## src/rtl/next_line_prefetch_buffer_if.sv

```systemverilog
// Line-granular read/write/resp handshake shared by the L2 side and the pmem side.
// The requester uses master; the responder uses slave.
interface next_line_prefetch_buffer_if #(
  parameter int ADDR_WIDTH = 32,
  parameter int DATA_WIDTH = 256
);
  logic [ADDR_WIDTH-1:0] addr;
  logic [DATA_WIDTH-1:0] wdata;
  logic [DATA_WIDTH-1:0] rdata;
  logic                  read;
  logic                  write;
  logic                  resp;

  modport master (output addr, wdata, read, write, input rdata, resp);
  modport slave  (input addr, wdata, read, write, output rdata, resp);
endinterface

```

## src/rtl/next_line_prefetch_buffer.sv

```systemverilog
// Pass-through between L2 and pmem. After every L2 read it prefetches the next
// sequential line into a one-entry buffer, so a later read of that line completes in one cycle.
module next_line_prefetch_buffer #(
  parameter int LINE_OFFSET = 5,
  parameter int ADDR_WIDTH  = 32
) (
  input  logic                         clk,
  input  logic                         rst,
  next_line_prefetch_buffer_if.slave   l2,
  next_line_prefetch_buffer_if.master  pmem
);
  localparam int TAG_W     = ADDR_WIDTH - LINE_OFFSET;
  localparam int LINE_BITS = 8 << LINE_OFFSET;

  typedef enum logic [2:0] {
    IDLE       = 3'd0,
    HIT_RESP   = 3'd1,
    FETCH      = 3'd2,
    PREFETCH   = 3'd3,
    WRITE_THRU = 3'd4
  } state_e;

  state_e                 state_q, state_d;
  logic [TAG_W-1:0]       buf_tag_q, buf_tag_d;
  logic [LINE_BITS-1:0]   buf_data_q, buf_data_d;
  logic                   buf_valid_q, buf_valid_d;
  logic [TAG_W-1:0]       pf_tag_q, pf_tag_d;

  logic [TAG_W-1:0]       l2_tag;
  logic                   hit;
  logic [LINE_BITS-1:0]   l2_rdata_o;
  logic                   l2_resp_o;
  logic [ADDR_WIDTH-1:0]  pmem_addr_o;
  logic [LINE_BITS-1:0]   pmem_wdata_o;
  logic                   pmem_read_o;
  logic                   pmem_write_o;

  assign l2_tag = l2.addr[ADDR_WIDTH-1:LINE_OFFSET];
  assign hit    = buf_valid_q && (l2_tag == buf_tag_q);

  always_ff @(posedge clk or posedge rst) begin
    if (rst) begin
      state_q     <= IDLE;
      buf_tag_q   <= '0;
      buf_data_q  <= '0;
      buf_valid_q <= 1'b0;
      pf_tag_q    <= '0;
    end else begin
      state_q     <= state_d;
      buf_tag_q   <= buf_tag_d;
      buf_data_q  <= buf_data_d;
      buf_valid_q <= buf_valid_d;
      pf_tag_q    <= pf_tag_d;
    end
  end

  always_comb begin
    state_d      = state_q;
    buf_tag_d    = buf_tag_q;
    buf_data_d   = buf_data_q;
    buf_valid_d  = buf_valid_q;
    pf_tag_d     = pf_tag_q;
    l2_rdata_o   = '0;
    l2_resp_o    = 1'b0;
    pmem_addr_o  = '0;
    pmem_wdata_o = l2.wdata;
    pmem_read_o  = 1'b0;
    pmem_write_o = 1'b0;

    case (state_q)
      IDLE: begin
        if (l2.read) begin
          state_d = hit ? HIT_RESP : FETCH;
        end else if (l2.write) begin
          state_d = WRITE_THRU;
          // A write to the buffered line makes the copy stale.
          if (hit) buf_valid_d = 1'b0;
        end
      end
      HIT_RESP: begin
        l2_rdata_o = buf_data_q;
        l2_resp_o  = 1'b1;
        pf_tag_d   = buf_tag_q + TAG_W'(1);
        state_d    = PREFETCH;
      end
      FETCH: begin
        pmem_read_o = 1'b1;
        pmem_addr_o = {l2_tag, {LINE_OFFSET{1'b0}}};
        l2_rdata_o  = pmem.rdata;
        l2_resp_o   = pmem.resp;
        if (pmem.resp) begin
          pf_tag_d    = l2_tag + TAG_W'(1);
          buf_valid_d = 1'b0;
          state_d     = PREFETCH;
        end
      end
      PREFETCH: begin
        // Not abortable; new L2 requests wait here and are decoded in IDLE.
        pmem_read_o = 1'b1;
        pmem_addr_o = {pf_tag_q, {LINE_OFFSET{1'b0}}};
        if (pmem.resp) begin
          buf_data_d  = pmem.rdata;
          buf_tag_d   = pf_tag_q;
          buf_valid_d = 1'b1;
          state_d     = IDLE;
        end
      end
      WRITE_THRU: begin
        pmem_write_o = 1'b1;
        pmem_addr_o  = l2.addr;
        l2_resp_o    = pmem.resp;
        if (pmem.resp) state_d = IDLE;
      end
      default: state_d = IDLE;
    endcase

    // Outputs go quiet the moment reset is asserted, not at the next edge.
    if (rst) begin
      l2_rdata_o   = '0;
      l2_resp_o    = 1'b0;
      pmem_addr_o  = '0;
      pmem_wdata_o = '0;
      pmem_read_o  = 1'b0;
      pmem_write_o = 1'b0;
    end
  end

  assign l2.rdata   = l2_rdata_o;
  assign l2.resp    = l2_resp_o;
  assign pmem.addr  = pmem_addr_o;
  assign pmem.wdata = pmem_wdata_o;
  assign pmem.read  = pmem_read_o;
  assign pmem.write = pmem_write_o;
endmodule

```

## src/flat_wrapper.sv

```systemverilog
// flat-port wrapper written by rule: the top's interface ports become plain ports
module next_line_prefetch_buffer_flat 
#(
  parameter int LINE_OFFSET = 5,
  parameter int ADDR_WIDTH  = 32
)
  (clk, rst, l2_addr, l2_wdata, l2_read, l2_write, l2_rdata, l2_resp, pmem_addr, pmem_wdata, pmem_read, pmem_write, pmem_rdata, pmem_resp);
  next_line_prefetch_buffer_if #(.ADDR_WIDTH(ADDR_WIDTH)) l2_i ();
  next_line_prefetch_buffer_if #(.ADDR_WIDTH(ADDR_WIDTH)) pmem_i ();
  input  logic clk;
  input  logic rst;
  input wire logic [$bits(l2_i.addr)-1:0] l2_addr;
  input wire logic [$bits(l2_i.wdata)-1:0] l2_wdata;
  input wire logic [$bits(l2_i.read)-1:0] l2_read;
  input wire logic [$bits(l2_i.write)-1:0] l2_write;
  output wire logic [$bits(l2_i.rdata)-1:0] l2_rdata;
  output wire logic [$bits(l2_i.resp)-1:0] l2_resp;
  output wire logic [$bits(pmem_i.addr)-1:0] pmem_addr;
  output wire logic [$bits(pmem_i.wdata)-1:0] pmem_wdata;
  output wire logic [$bits(pmem_i.read)-1:0] pmem_read;
  output wire logic [$bits(pmem_i.write)-1:0] pmem_write;
  input wire logic [$bits(pmem_i.rdata)-1:0] pmem_rdata;
  input wire logic [$bits(pmem_i.resp)-1:0] pmem_resp;
  assign l2_i.addr = l2_addr;
  assign l2_i.wdata = l2_wdata;
  assign l2_i.read = l2_read;
  assign l2_i.write = l2_write;
  assign l2_rdata = l2_i.rdata;
  assign l2_resp = l2_i.resp;
  assign pmem_addr = pmem_i.addr;
  assign pmem_wdata = pmem_i.wdata;
  assign pmem_read = pmem_i.read;
  assign pmem_write = pmem_i.write;
  assign pmem_i.rdata = pmem_rdata;
  assign pmem_i.resp = pmem_resp;
  next_line_prefetch_buffer #(.LINE_OFFSET(LINE_OFFSET), .ADDR_WIDTH(ADDR_WIDTH)) u_core (.clk(clk), .rst(rst), .l2(l2_i), .pmem(pmem_i));
endmodule
```

## config.mk

```make
export PLATFORM = ihp-sg13g2
export DESIGN_NAME = next_line_prefetch_buffer_flat
export DESIGN_NICKNAME = d
export VERILOG_FILES = /design/src/rtl/next_line_prefetch_buffer_if.sv /design/src/rtl/next_line_prefetch_buffer.sv /design/src/flat_wrapper.sv
export SDC_FILE = /design/constraint.sdc
export NUM_CORES = 1
export LEC_CHECK = 0
export BUFFER_PORTS_ARGS = -buffer_cell sg13g2_buf_2
export CELL_PAD_IN_SITES_DETAIL_PLACEMENT = 1
export CELL_PAD_IN_SITES_GLOBAL_PLACEMENT = 2
export CORE_AREA = 18 18 398 326
export CTS_CLUSTER_SIZE = 8
export DETAILED_ROUTE_END_ITERATION = 7
export DIE_AREA = 0 0 416 344
export GPL_TIMING_DRIVEN = 1
export PLACE_DENSITY_LB_ADDON = 0.1
export SLEW_MARGIN = 25
export SYNTH_ARGS = -nofsm -noshare
export SYNTH_HDL_FRONTEND = slang
export SYNTH_SLANG_ARGS = --single-unit
```

## constraint.sdc

```tcl
create_clock -name clk -period 12.06 [get_ports clk]
set_input_delay 3.015 -clock clk [delete_from_list [all_inputs] [get_ports clk]]
set_output_delay 3.015 -clock clk [all_outputs]
set_load 0.05 [all_outputs]
```

Word-level counts from Yosys, hierarchy flattened:

Index checks and enable logic that the tools add are counted.

* bits in registers: 314
* bits of input ports: 549
* output and inout bits: 547
* word-level logic and storage cells: 55

* add/sub/neg operators: 2
* equal/unequal tests: 12
* muxes and demuxes: 25
* reduce and logical (&&, ||, !) cells: 11

Operators with widths (number)
* two-way mux 256 bit: 2
* case mux 256 bit (2 select lines): 1
* case mux 32 bit (3 select lines): 1
* adder 27 x 1 -> 27 bit (second input constant): 2
* case mux 27 bit (2 select lines): 1
* two-way mux 32 bit: 1
* == test 27 bit: 1
* two-way mux 27 bit: 1
* two-way mux 3 bit: 4
* case mux 3 bit (4 select lines): 1
* two-way mux 1 bit: 10
* inequality test 2 bit (second input constant): 4
* == test 3 x 2 -> 1 bit (second input constant): 2
* AND reduction 6 bit: 1
* OR reduction 2 bit: 3
* inequality test 2 x 1 -> 1 bit (second input constant): 2
* AND reduction 2 bit: 2
* == test 3 x 1 -> 1 bit (second input constant): 1
* == test 3 bit (second input constant): 1
* logical NOT 3 bit: 1
* inequality test 3 bit (second input constant): 1
* case mux 1 bit (3 select lines): 1
* AND reduction 3 bit: 1
* nonzero test 3 bit: 1
* other kinds (4): 4

Depth between registers and ports, before layout:

Gate-level depths: netlist of the first run.

* depth after elaboration: 6
* mapped depth: 10
* depth with buffers taken out: 6

Least setup slack after synthesis of the first run:

No wires, ideal clock.

* path type: input to output
* from: in rst
* to: out pmem_addr[0]
* arrival: 8.689 ns
* required time: 9.045 ns
* slack: 0.356 ns
* stages: 4
* path buffers: 1
* cell sequence: inv_1 -> and3_1 -> buf_1 -> and2_1

* cells in the longest elaborated chain, start to end: 1

Ends and longest elaborated chain
* start, declared: RTL line flat_wrapper.sv:11 `input logic rst;`
* two-way mux 32 bit: RTL line next_line_prefetch_buffer.sv:118 `if (rst) begin`
* end, declared: RTL line flat_wrapper.sv:18 `output wire logic [$bits(pmem_i.addr)-1:0] pmem_addr;`

No other way between the ends.

Final worst setup path of the first run:

* from: in rst
* to: out pmem_wdata[155]

* cells in the longest elaborated chain, start to end: 1

Ends and longest elaborated chain
* two-way mux 256 bit: RTL line next_line_prefetch_buffer.sv:118
* end, declared: RTL line flat_wrapper.sv:19 `output wire logic [$bits(pmem_i.wdata)-1:0] pmem_wdata;`

No other way between the ends.

==> summary.md, run 1 <==
| Metric | Value |
|---|---|
| Status | completed |
| Type of element capturing the critical path | output port |
| Post-route minimum period | 7951 ps |
| Inserted Clock Buffers | 49 |
| Fraction of final layout cells with drive strength greater than 1 | 36.98% |
| Most frequent cells after synthesis | sg13g2_dfrbpq_1, sg13g2_nor2_1, sg13g2_mux2_1 |
| Worst-path maximum fanout | 8 |
| Filler-free cell count of the finished design | 3,146 |
| Required time of the critical path | 9040 ps |
| DRC violation count after routing | 0 |
| Antenna-violating nets left | 0 |
| Y dimension of the die | 344 um |
| Final slew viol count | 0 |
| CP startpoint kind | primary input |
| Sum of negative setup slack | 0 ps |
| Clock tree skew after final layout | 8.552 ps |
| Lkg Pwr | 4449 nW |
| WL Metal3 | 55,960 um |
| TAP cells | 0 |
| Max Clock Freq | 0.1258 GHz |
| WL Metal2 | 75,150 um |
| Post-detailed-placement cell area | 43,230 um2 |
| Arrival time reported for the critical path endpoint | 4940 ps |
| Root buffer selected by CTS | sg13g2_buf_16 |
| Gate power share | 40.3% |
| Fill count | 8,282 |
| Wire length of the first global-routing pass | 184,200 um |
| Synthesized net count | 2,474 |
| Dominant cell by count in the synthesized netlist | sg13g2_dfrbpq_1 |
| Normalized max-slew margin | 66.60% |
| Clock transition time at the flip-flop clock pins of the worst setup and hold paths | 30 ps |
| Main flop type after synthesis | sg13g2_dfrbpq_1 |
| Overall via count from detail_route | 19,370 |
| Antenna violations before repair | 1 |
| Area Overhead vs Synth | 36.56% |
| Die area | 143,100 um2 |
| Worst hold slack after final layout | 296.0 ps |
| Core region area | 116,300 um2 |
| Std cell rows | 81 |
| Quantity of I/O buffers inserted on ports | 1,095 |
| Top-area cell type share of the netlist area | 46.18% |
| Power share of the sequential group | 42.6% |
| Distinct cells, synth | 37 |
| Final design utilization | 39.14% |
| Remaining global-route overflow | 0 |
| Crit path from | rst |
| Dpl hpwl | 116,200 um |
| Die X | 416 um |
| Number of storage elements in the synthesis netlist | 314 |
| Setup slack at placement | 4131 ps |
| P_int | 3.581 mW |
| Routed via count divided by cell count | 6.157 |
| RSZ-0062 raised after global routing | no |
| Average cell area after synthesis | 17.31 um2 |
| Pins over their fanout limit | 0 |
| Non-Filler Cell Area, Final | 45,500 um2 |
| Sinks on the clock net | 314 |
| Setup fix buffers added after clock tree synthesis | 0 |
| Number of hold-repair buffers added at the cts stage | 0 |
| Clock group share of total power | 17.1% |
| Max-capacitance violation count | 0 |
| Critical register-to-register path startpoint | u_core.state_q[0] |
| Initial drt markers | 1,000 |
| Start point of the worst min-delay path | u_core.buf_valid_q |
| Post-synthesis instance total | 1,925 |
| Number of warning messages in the yosys log | 1 |
| Synth area leader | sg13g2_dfrbpq_1 |
| Share of total power consumed by net switching | 34.52% |
| Instance count after placement with tap cells included | 3,095 |
| Global placement routability congestion | 0.6788 |
| Length of routed Metal4 wiring | 3611 um |
| Worst setup slack after layout | 4109 ps |
| Starting utilization of the core area | 28.66% |
| Transition time at the pin with the least slew margin | 837.5 ps |
| Pin count of the biggest net entering global routing | 9 |
| Average detailed-routed wire length per instance | 42.83 um |
| Post-CTS resize count | 0 |
| Net switching component of the power | 1.890 mW |
| Critical Setup Path Class | in -> out |
| Power density over the cells | 120.3 nW/um2 |
| Final count of negative-setup-slack endpoints | 0 |
| Ranking of synthesized cells by area | sg13g2_dfrbpq_1, sg13g2_mux2_1, sg13g2_a22oi_1, sg13g2_nor2b_1, sg13g2_nor2_1 |
| Peak supply drop | 2.927 mV |
| Number of hold violations in the final report | 0 |
| Vias in the first global route | 21,261 |
| TritonCTS clock tree | done |
| Cell area after technology mapping | 33,320 um2 |
| Post-Route WL | 134,700 um |
| Kind of path behind the tightest hold check | reg -> reg |
| Clock H-tree levels | 3 |
| Overall Power | 5.476 mW |
| # IOs | 1,096 |
| Global Route Usage Sum | 11.59% |
| Clock buffer depth | 3 |
| Iteration count of the initial detailed-routing pass | 5 |
| NumNets Final | 3,695 |
| Period utilisation layout | 65.93% |
| Sequential cell area fraction in the yosys report | 46.18% |
| Clock network latency to the later pin of the worst-skew pair | 280 ps |
==> per-layer routing <==
metal / part of all wire, % / global-route usage (%)
Metal5: 0.016 / 0
Metal4: 2.7 / 0.3779
Metal2: 56 / 29.22
Metal3: 42 / 17.87
==> power by group through the flow <==
| stage | logic [mW] | registers, mW | clock network, mW |
|---|---|---|---|
| after floorplan | 1.64 | 2.28 | 0 |
| after global placement | 2.20 | 2.33 | 0 |
| after detailed placement | 2.22 | 2.34 | 0 |
| after CTS | 2.22 | 2.33 | 0.944 |
| after global routing | 2.37 | 2.38 | 0.985 |
| final | 2.21 | 2.33 | 0.937 |
==> cells in the final DEF (no fill, tap or decap), types with 2 or more instances in the layout <==
cell type        instances
sg13g2_buf_16           50
sg13g2_a22oi_1         290
sg13g2_nand2_1          41
sg13g2_nand3b_1          2
sg13g2_nor4_1            7
sg13g2_nor2_2            3
sg13g2_a21o_1            2
sg13g2_nand4_1           9
sg13g2_nor3_1            3
sg13g2_xnor2_1          32
sg13g2_inv_1             8
sg13g2_buf_1           292
sg13g2_nand2b_1          3
sg13g2_nor3_2            4
sg13g2_buf_2          1095
sg13g2_a21oi_2           2
sg13g2_a21oi_1          19
sg13g2_and3_1            7
sg13g2_xor2_1           22
sg13g2_or3_1             2
sg13g2_nor2b_1         257
sg13g2_nor4_2            6
sg13g2_o21ai_1          30
sg13g2_or2_1             3
sg13g2_a221oi_1          3
sg13g2_mux2_1          298
sg13g2_nand3_1          13
sg13g2_and4_1            8
sg13g2_dfrbpq_1        314
sg13g2_and2_1           12
sg13g2_nor2_1          304
==> final timing paths <==
| kind | endpoint | slack [ps] | cells after the start |
|---|---|---|---|
| setup / recovery | pmem_wdata[155] | 4110 | 12 |
| hold / removal | u_core.buf_valid_q | 300 | 2 |
| setup reg to reg | u_core.buf_data_q[107] | 8420 | 12 |
| hold reg to reg | u_core.buf_valid_q | 300 | 2 |
| max in group asynchronous | u_core.buf_data_q[59] | 7230 | 8 |
| min in group asynchronous | u_core.buf_data_q[172] | 3250 | 2 |
==> critical path: stages <==
cell and delay [ps]:
sg13g2_buf_2 140, sg13g2_buf_1 160, sg13g2_buf_1 150, sg13g2_buf_1 170, sg13g2_buf_1 170, sg13g2_buf_1 150, sg13g2_buf_1 190, sg13g2_buf_1 190
sg13g2_buf_1 180, sg13g2_buf_1 190, sg13g2_nor2b_1 80, sg13g2_buf_2 150
==> cells by family after synthesis <==
group	count (synthesis)	synth area share (%)
mux	298	16.23
compound gates	346	11.07
xor+xnor	54	2.353
simple gates	688	17.58
flops	314	46.18
buf+inv	225	6.575
==> flip-flops by register name (all words and copies together), names as in the netlist <==
register            cells
u_core.buf_data_q     256
u_core.buf_tag_q       27
u_core.buf_valid_q      1
u_core.pf_tag_q        27
u_core.state_q          3
==> layout make-up <==
type	count	area [um2]	share of cell area, %
Antenna cell	1	5.443	0.01196
Clock buffer	50	2268	4.985
Inverter	8	43.55	0.09571
Multi-Input combinational cell	1386	15750	34.61
Sequential cell	314	15380	33.81
Timing Repair Buffer	1387	12050	26.49
Note: power is estimated with default switching activity, not from simulation.
==> inputs of run 2 (changes only) <==
==> constraint.sdc (replaced) <==
create_clock -name clk -period 7.34 [get_ports clk]
set_input_delay 1.835 -clock clk [delete_from_list [all_inputs] [get_ports clk]]
set_output_delay 1.835 -clock clk [all_outputs]
set_load 0.05 [all_outputs]
==> summary.md, run 2 (synthesis results as in run 1) <==
| Metric | Value |
|---|---|
| Setup slack at placement | 2248 ps (-1883 ps) |
| Initial drt markers | 954 (-4.6%) |
| Normalized max-slew margin | 76.71% (+10 points) |
| Start point of the worst min-delay path | u_core.pf_tag_q[6] |
| Final count of negative-setup-slack endpoints | 0 (unchanged) |
| RSZ-0062 raised after global routing | no |
| Clock H-tree levels | 3 (unchanged) |
| Antenna violations before repair | 0 (-1) |
| Wire length of the first global-routing pass | 185,000 um (+0.40%) |
| Iteration count of the initial detailed-routing pass | 4 (-1) |
| Kind of path behind the tightest hold check | reg -> reg |
| Setup fix buffers added after clock tree synthesis | 0 (unchanged) |
| Dpl hpwl | 118,000 um (+1.5%) |
| Type of element capturing the critical path | output port |
| N_diodes | 0 (-1) |
| # IOs | 1,096 (unchanged) |
| Clock transition time at the flip-flop clock pins of the worst setup and hold paths | 20 ps (about the same) |
| Pin count of the biggest net entering global routing | 9 (unchanged) |
| Instance count after placement with tap cells included | 3,099 (+0.13%) |
| TAP cells | 0 (unchanged) |
| Quantity of I/O buffers inserted on ports | 1,095 (unchanged) |
| Peak supply drop | 3.786 mV (+29%) |
| Global Route Usage Sum | 11.71% (+0.12 points) |
| Antenna-violating nets left | 0 (unchanged) |
| Pins over their fanout limit | 0 (unchanged) |
| Sum of negative setup slack | 0 ps (unchanged) |
| Core region area | 116,300 um2 (unchanged) |
| Fraction of final layout cells with drive strength greater than 1 | 37.03% (+0.048 points) |
| Post-Route WL | 136,000 um (+0.95%) |
| Root buffer selected by CTS | sg13g2_buf_16 |
| Sinks on the clock net | 314 (unchanged) |
| CP startpoint kind | primary input |
| Routed via count divided by cell count | 6.124 (-0.53%) |
| Average detailed-routed wire length per instance | 43.19 um (+0.85%) |
| Area Overhead vs Synth | 36.64% (about the same) |
| TritonCTS clock tree | done |
| Post-detailed-placement cell area | 43,260 um2 (about the same) |
| Period utilisation layout | 68.88% |
| Inserted Clock Buffers | 49 (unchanged) |
| Post-route minimum period | 5056 ps |
| Critical Setup Path Class | in -> out |
| Most frequent standard cell in the layout excluding fill and tap cells | sg13g2_buf_2 |
| Critical register-to-register path startpoint | u_core.state_q[0] |
| Arrival time reported for the critical path endpoint | 3220 ps (-1720 ps) |
| Die area | 143,100 um2 (unchanged) |
| Hold depth | 2 (unchanged) |
| Global placement routability congestion | 0.6820 (+0.47%) |
| Lkg Pwr | 4459 nW (+0.21%) |
| NumNets Final | 3,699 (+0.11%) |
| Std cell rows | 81 (unchanged) |
| Transition time at the pin with the least slew margin | 583.9 ps (-253.6 ps) |
| Die X | 416 um (unchanged) |
| Final design utilization | 39.16% (about the same) |
| Number of hold-repair buffers added at the cts stage | 0 (unchanged) |
| Remaining global-route overflow | 0 (unchanged) |
| Worst setup slack after layout | 2284 ps (-1825 ps) |
| Max Clock Freq | 0.1978 GHz |
| Overall via count from detail_route | 19,285 (-0.44%) |
| Clock buffer depth | 3 (unchanged) |
| Register-to-Register Setup Slack | 4500 ps (-3920 ps) |
| Flip-flop count of the largest register, all copies and words added | 256 (unchanged) |
| Worst min-delay path endpoint | u_core.pf_tag_q[6] |
| Clock tree skew after final layout | 6.510 ps (-2.042 ps) |
| Clock network latency to the later pin of the worst-skew pair | 280 ps (about the same) |
| Required time of the critical path | 5510 ps (-3530 ps) |
| Worst-path maximum fanout | 8 (unchanged) |
| Fill count | 8,235 (-0.57%) |
| Post-CTS resize count | 0 (unchanged) |
| Endpoint of the lowest-slack register-to-register path | u_core.buf_data_q[143] |
| Register bank with the most flops | u_core.buf_data_q |
| Vias in the first global route | 20,987 (-1.3%) |
| Filler-free cell count of the finished design | 3,149 (+0.095%) |
| Y dimension of the die | 344 um (unchanged) |
| Final slew viol count | 0 (unchanged) |
| Max-capacitance violation count | 0 (unchanged) |
| R2R cell count | 10 (-2) |
| Starting utilization of the core area | 28.66% (unchanged) |
| Number of hold violations in the final report | 0 (unchanged) |
| Most used cells in the layout excluding fill and tap cells | sg13g2_buf_2, sg13g2_dfrbpq_1, sg13g2_nor2_1 |
| Non-Filler Cell Area, Final | 45,530 um2 (about the same) |
| DRC violation count after routing | 0 (unchanged) |
| Power density over the cells | 198.0 nW/um2 (+64%) |
| Regs by FF count | u_core.buf_data_q x256, u_core.buf_tag_q x27, u_core.pf_tag_q x27 |
| Status | completed |
-- run 2: final cells by class --
| class | instances | area [um2] | share of cell area, % |
|---|---|---|---|
| sequential | 314 | 15380 | 33.79 |
| inverter | 8 | 45.36 | 0.09963 |
| multi-input combinational | 1386 | 15750 | 34.59 |
| timing repair buffer | 1391 | 12090 | 26.55 |
| clock buffer | 50 | 2268 | 4.981 |
-- run 2: worst max path at each step --
stage | from | endpoint | slack, ps | depth (start not counted)
after CTS | rst | pmem_wdata[43] | 2250 | 9
after detailed placement | rst | l2_rdata[231] | 2250 | 8
after global placement | rst | l2_rdata[246] | 2300 | 8
after floorplan | rst | pmem_addr[0] | 460 | 4
final | rst | l2_rdata[231] | 2280 | 8
after global routing | rst | pmem_wdata[43] | 2110 | 9
-- run 2: per-stage QoR --
stage	total power, mW	hold WS [ps]
final	9.013	292.4
after global routing	9.431	315.6
after CTS	9.052	295.2
after detailed placement	7.507	290.9
after global placement	7.467	287.6
after floorplan	6.412	273.3
-- run 2: layer usage --
layer / wire length [um] / share of wire, % / vias up / GRT usage, %
Metal1: - / - / 9396 / -
Metal2: 77250 / 57 / 9591 / 30.01
Metal3: 55950 / 41 / 298 / 17.78
Metal4: 2824 / 2.1 / 0 / 0.2578
Metal5: 0 / 0 / - / 0
-- run 2: report_power, final --
part	internal (mW)	switching, mW	total, mW
logic	1.41	2.25	3.66
registers	3.49	0.335	3.82
clock network	0.991	0.537	1.53
total	5.89	3.12	9.01
-- run 2: worst max-delay path, cell delays in order --
cell	delay [ps]
sg13g2_buf_2	150
sg13g2_buf_1	200
sg13g2_buf_1	250
sg13g2_buf_1	220
sg13g2_buf_1	180
sg13g2_buf_1	160
sg13g2_nor2_1	70
sg13g2_buf_2	150
==> inputs of run 3 (changes only) <==
==> constraint.sdc (replaced) <==
create_clock -name clk -period 4.8 [get_ports clk]
set_input_delay 1.2 -clock clk [delete_from_list [all_inputs] [get_ports clk]]
set_output_delay 1.2 -clock clk [all_outputs]
set_load 0.05 [all_outputs]
==> summary.md, run 3 (synthesis results as in run 1) <==
| Metric | Value |
|---|---|
| Status | completed |
| Dpl hpwl | 116,500 um (-1.3%) |
| Clock buffer depth | 3 (unchanged) |
| Post-route minimum period | 3640 ps |
| Share of total power consumed by net switching | 34.49% (-0.16 points) |
| Power density over the cells | 302.0 nW/um2 (+53%) |
| Period utilisation layout | 75.83% |
| Most used cells in the layout excluding fill and tap cells | sg13g2_buf_2, sg13g2_dfrbpq_1, sg13g2_nor2_1 |
| Fraction of final layout cells with drive strength greater than 1 | 37.26% (+0.23 points) |
| Regs by FF count | u_core.buf_data_q x256, u_core.buf_tag_q x27, u_core.pf_tag_q x27 |
| # IOs | 1,096 (unchanged) |
| Power share of the sequential group | 42.6% (+0.2 points) |
| TritonCTS clock tree | done |
| Worst-path maximum fanout | 8 (unchanged) |
| Flip-flop count of the largest register, all copies and words added | 256 (unchanged) |
| Number of hold violations in the final report | 0 (unchanged) |
| Global placement routability congestion | 0.6938 (+1.7%) |
| P_int | 9.015 mW (+53%) |
| Required time of the critical path | 3600 ps (-1910 ps) |
| Most frequent standard cell in the layout excluding fill and tap cells | sg13g2_buf_2 |
| Max Clock Freq | 0.2747 GHz |
| Die area | 143,100 um2 (unchanged) |
| Vias in the first global route | 21,032 (+0.21%) |
| Number of hold-repair buffers added at the cts stage | 0 (unchanged) |
| Final slew viol count | 0 (unchanged) |
| Y dimension of the die | 344 um (unchanged) |
| Root buffer selected by CTS | sg13g2_buf_16 |
| Normalized max-slew margin | 55.55% (-21 points) |
| Peak supply drop | 4.749 mV (+25%) |
| Routed via count divided by cell count | 6.116 (-0.14%) |
| Critical register-to-register path startpoint | u_core.state_q[1] |
| Wire length of the first global-routing pass | 182,800 um (-1.1%) |
| TAP cells | 0 (unchanged) |
| Critical Setup Path Class | reg -> out |
| R2R cell count | 6 (-4) |
| Gate power share | 40.4% (-0.2 points) |
| Clock transition time at the flip-flop clock pins of the worst setup and hold paths | 30 ps (about the same) |
| Sum of negative setup slack | 0 ps (unchanged) |
| Max-capacitance violation count | 0 (unchanged) |
| DRC violation count after routing | 0 (unchanged) |
| Post-Route WL | 134,600 um (-1.1%) |
| Lkg Pwr | 4450 nW (-0.19%) |
| Endpoint of the lowest-slack register-to-register path | u_core.buf_data_q[121] |
| Core region area | 116,300 um2 (unchanged) |
| Transition time at the pin with the least slew margin | 1114 ps (+530.6 ps) |
| Remaining global-route overflow | 0 (unchanged) |
| Antenna-violating nets left | 0 (unchanged) |
| RSZ-0062 raised after global routing | no |
| N_diodes | 0 (unchanged) |
| Inserted Clock Buffers | 49 (unchanged) |
| CP startpoint kind | flip-flop |
| Register bank with the most flops | u_core.buf_data_q |
| Arrival time reported for the critical path endpoint | 2440 ps (-780 ps) |
| Clock group share of total power | 17.0% (about the same) |
| Hold depth | 2 (unchanged) |
| Final design utilization | 39.22% (+0.055 points) |
| Area Overhead vs Synth | 36.83% |
| Iteration count of the initial detailed-routing pass | 4 (unchanged) |
| Quantity of I/O buffers inserted on ports | 1,095 (unchanged) |
| Sinks on the clock net | 314 (unchanged) |
| Worst min-delay path endpoint | u_core.pf_tag_q[4] |
| Overall Power | 13.77 mW (+53%) |
| Clock tree skew after final layout | 9.848 ps (+3.337 ps) |
| Final count of negative-setup-slack endpoints | 0 (unchanged) |
| Global Route Usage Sum | 11.54% (-0.17 points) |
| Initial drt markers | 1,036 (+8.6%) |
| Pins over their fanout limit | 0 (unchanged) |
| Die X | 416 um (unchanged) |
| Type of element capturing the critical path | output port |
| Kind of path behind the tightest hold check | reg -> reg |
| Setup fix buffers added after clock tree synthesis | 0 (unchanged) |
| Std cell rows | 81 (unchanged) |
| Antenna violations before repair | 0 (unchanged) |
| Overall via count from detail_route | 19,270 (-0.078%) |
| Starting utilization of the core area | 28.66% (unchanged) |
| Start point of the worst min-delay path | u_core.pf_tag_q[4] |
| NumNets Final | 3,701 (+0.054%) |
| Average detailed-routed wire length per instance | 42.71 um (-1.1%) |
| Pin count of the biggest net entering global routing | 9 (unchanged) |
| Register-to-Register Setup Slack | 2290 ps (-2210 ps) |
| Net switching component of the power | 4.749 mW (+52%) |
| Clock network latency to the later pin of the worst-skew pair | 280 ps (about the same) |
| Fill count | 8,267 (+0.39%) |
| Post-CTS resize count | 0 (unchanged) |
| Clock H-tree levels | 3 (unchanged) |
## run 3: power by group through the flow
stage          registers [mW]  logic (mW)  clock network, mW
2_1_floorplan            5.66        4.12                  0
3_3_place_gp             5.86        5.54                  0
3_5_place_dp             5.87        5.61                  0
4_1_cts                  5.86        5.61               2.37
5_1_grt                  5.97        5.98               2.46
6_report                 5.86        5.57               2.34
## run 3: cell type report
| type | count | area (um2) | area share (%) |
|---|---|---|---|
| repair buffers | 1393 | 12150 | 26.64 |
| inverters | 8 | 48.99 | 0.1074 |
| multi-input cells | 1386 | 15750 | 34.54 |
| clock buffers | 50 | 2268 | 4.975 |
| flip-flops and latches | 314 | 15380 | 33.74 |
## run 3: worst max-delay path, stage by stage, from the launching register on
cell             delay [ps]
sg13g2_dfrbpq_1         270
sg13g2_nand2b_2         220
sg13g2_nor2_2           260
sg13g2_buf_1            230
sg13g2_buf_1            180
sg13g2_buf_1            200
sg13g2_buf_1            210
sg13g2_buf_1            200
sg13g2_a22oi_1          110
sg13g2_nor2_1            90
sg13g2_buf_2            170
## run 3: through the flow
stage          worst slack [ps]  cell area (um2)  std cells  hold WS, ps
3_5_place_dp               1175            43320       3101        290.7
2_1_floorplan             422.3            33330       1925        273.3
5_1_grt                   799.6            45590       3151        309.5
3_3_place_gp               1222            43320       3101        287.5
6_report                   1160            45590       3151        293.7
4_1_cts                    1010            45590       3151        298.4
## run 3: routing by layer
| layer | share of wire, % | wire, um | global-route usage [%] | vias to the layer above |
|---|---|---|---|---|
| Metal1 | - | - | - | 9406 |
| Metal2 | 56 | 75250 | 29.01 | 9558 |
| Metal3 | 42 | 56470 | 17.98 | 306 |
| Metal4 | 2.1 | 2857 | 0.2490 | 0 |
| Metal5 | 0 | 0 | 0 | - |
## run 3: worst max path at each step
stage,start,slack [ps],endpoint
floorplan,rst,420,pmem_addr[0]
global placement,rst,1220,pmem_wdata[154]
detailed placement,rst,1180,pmem_wdata[23]
CTS,u_core.state_q[1],1010,l2_rdata[62]
global route,u_core.state_q[1],800,l2_rdata[62]
finish,u_core.state_q[1],1160,l2_rdata[123]
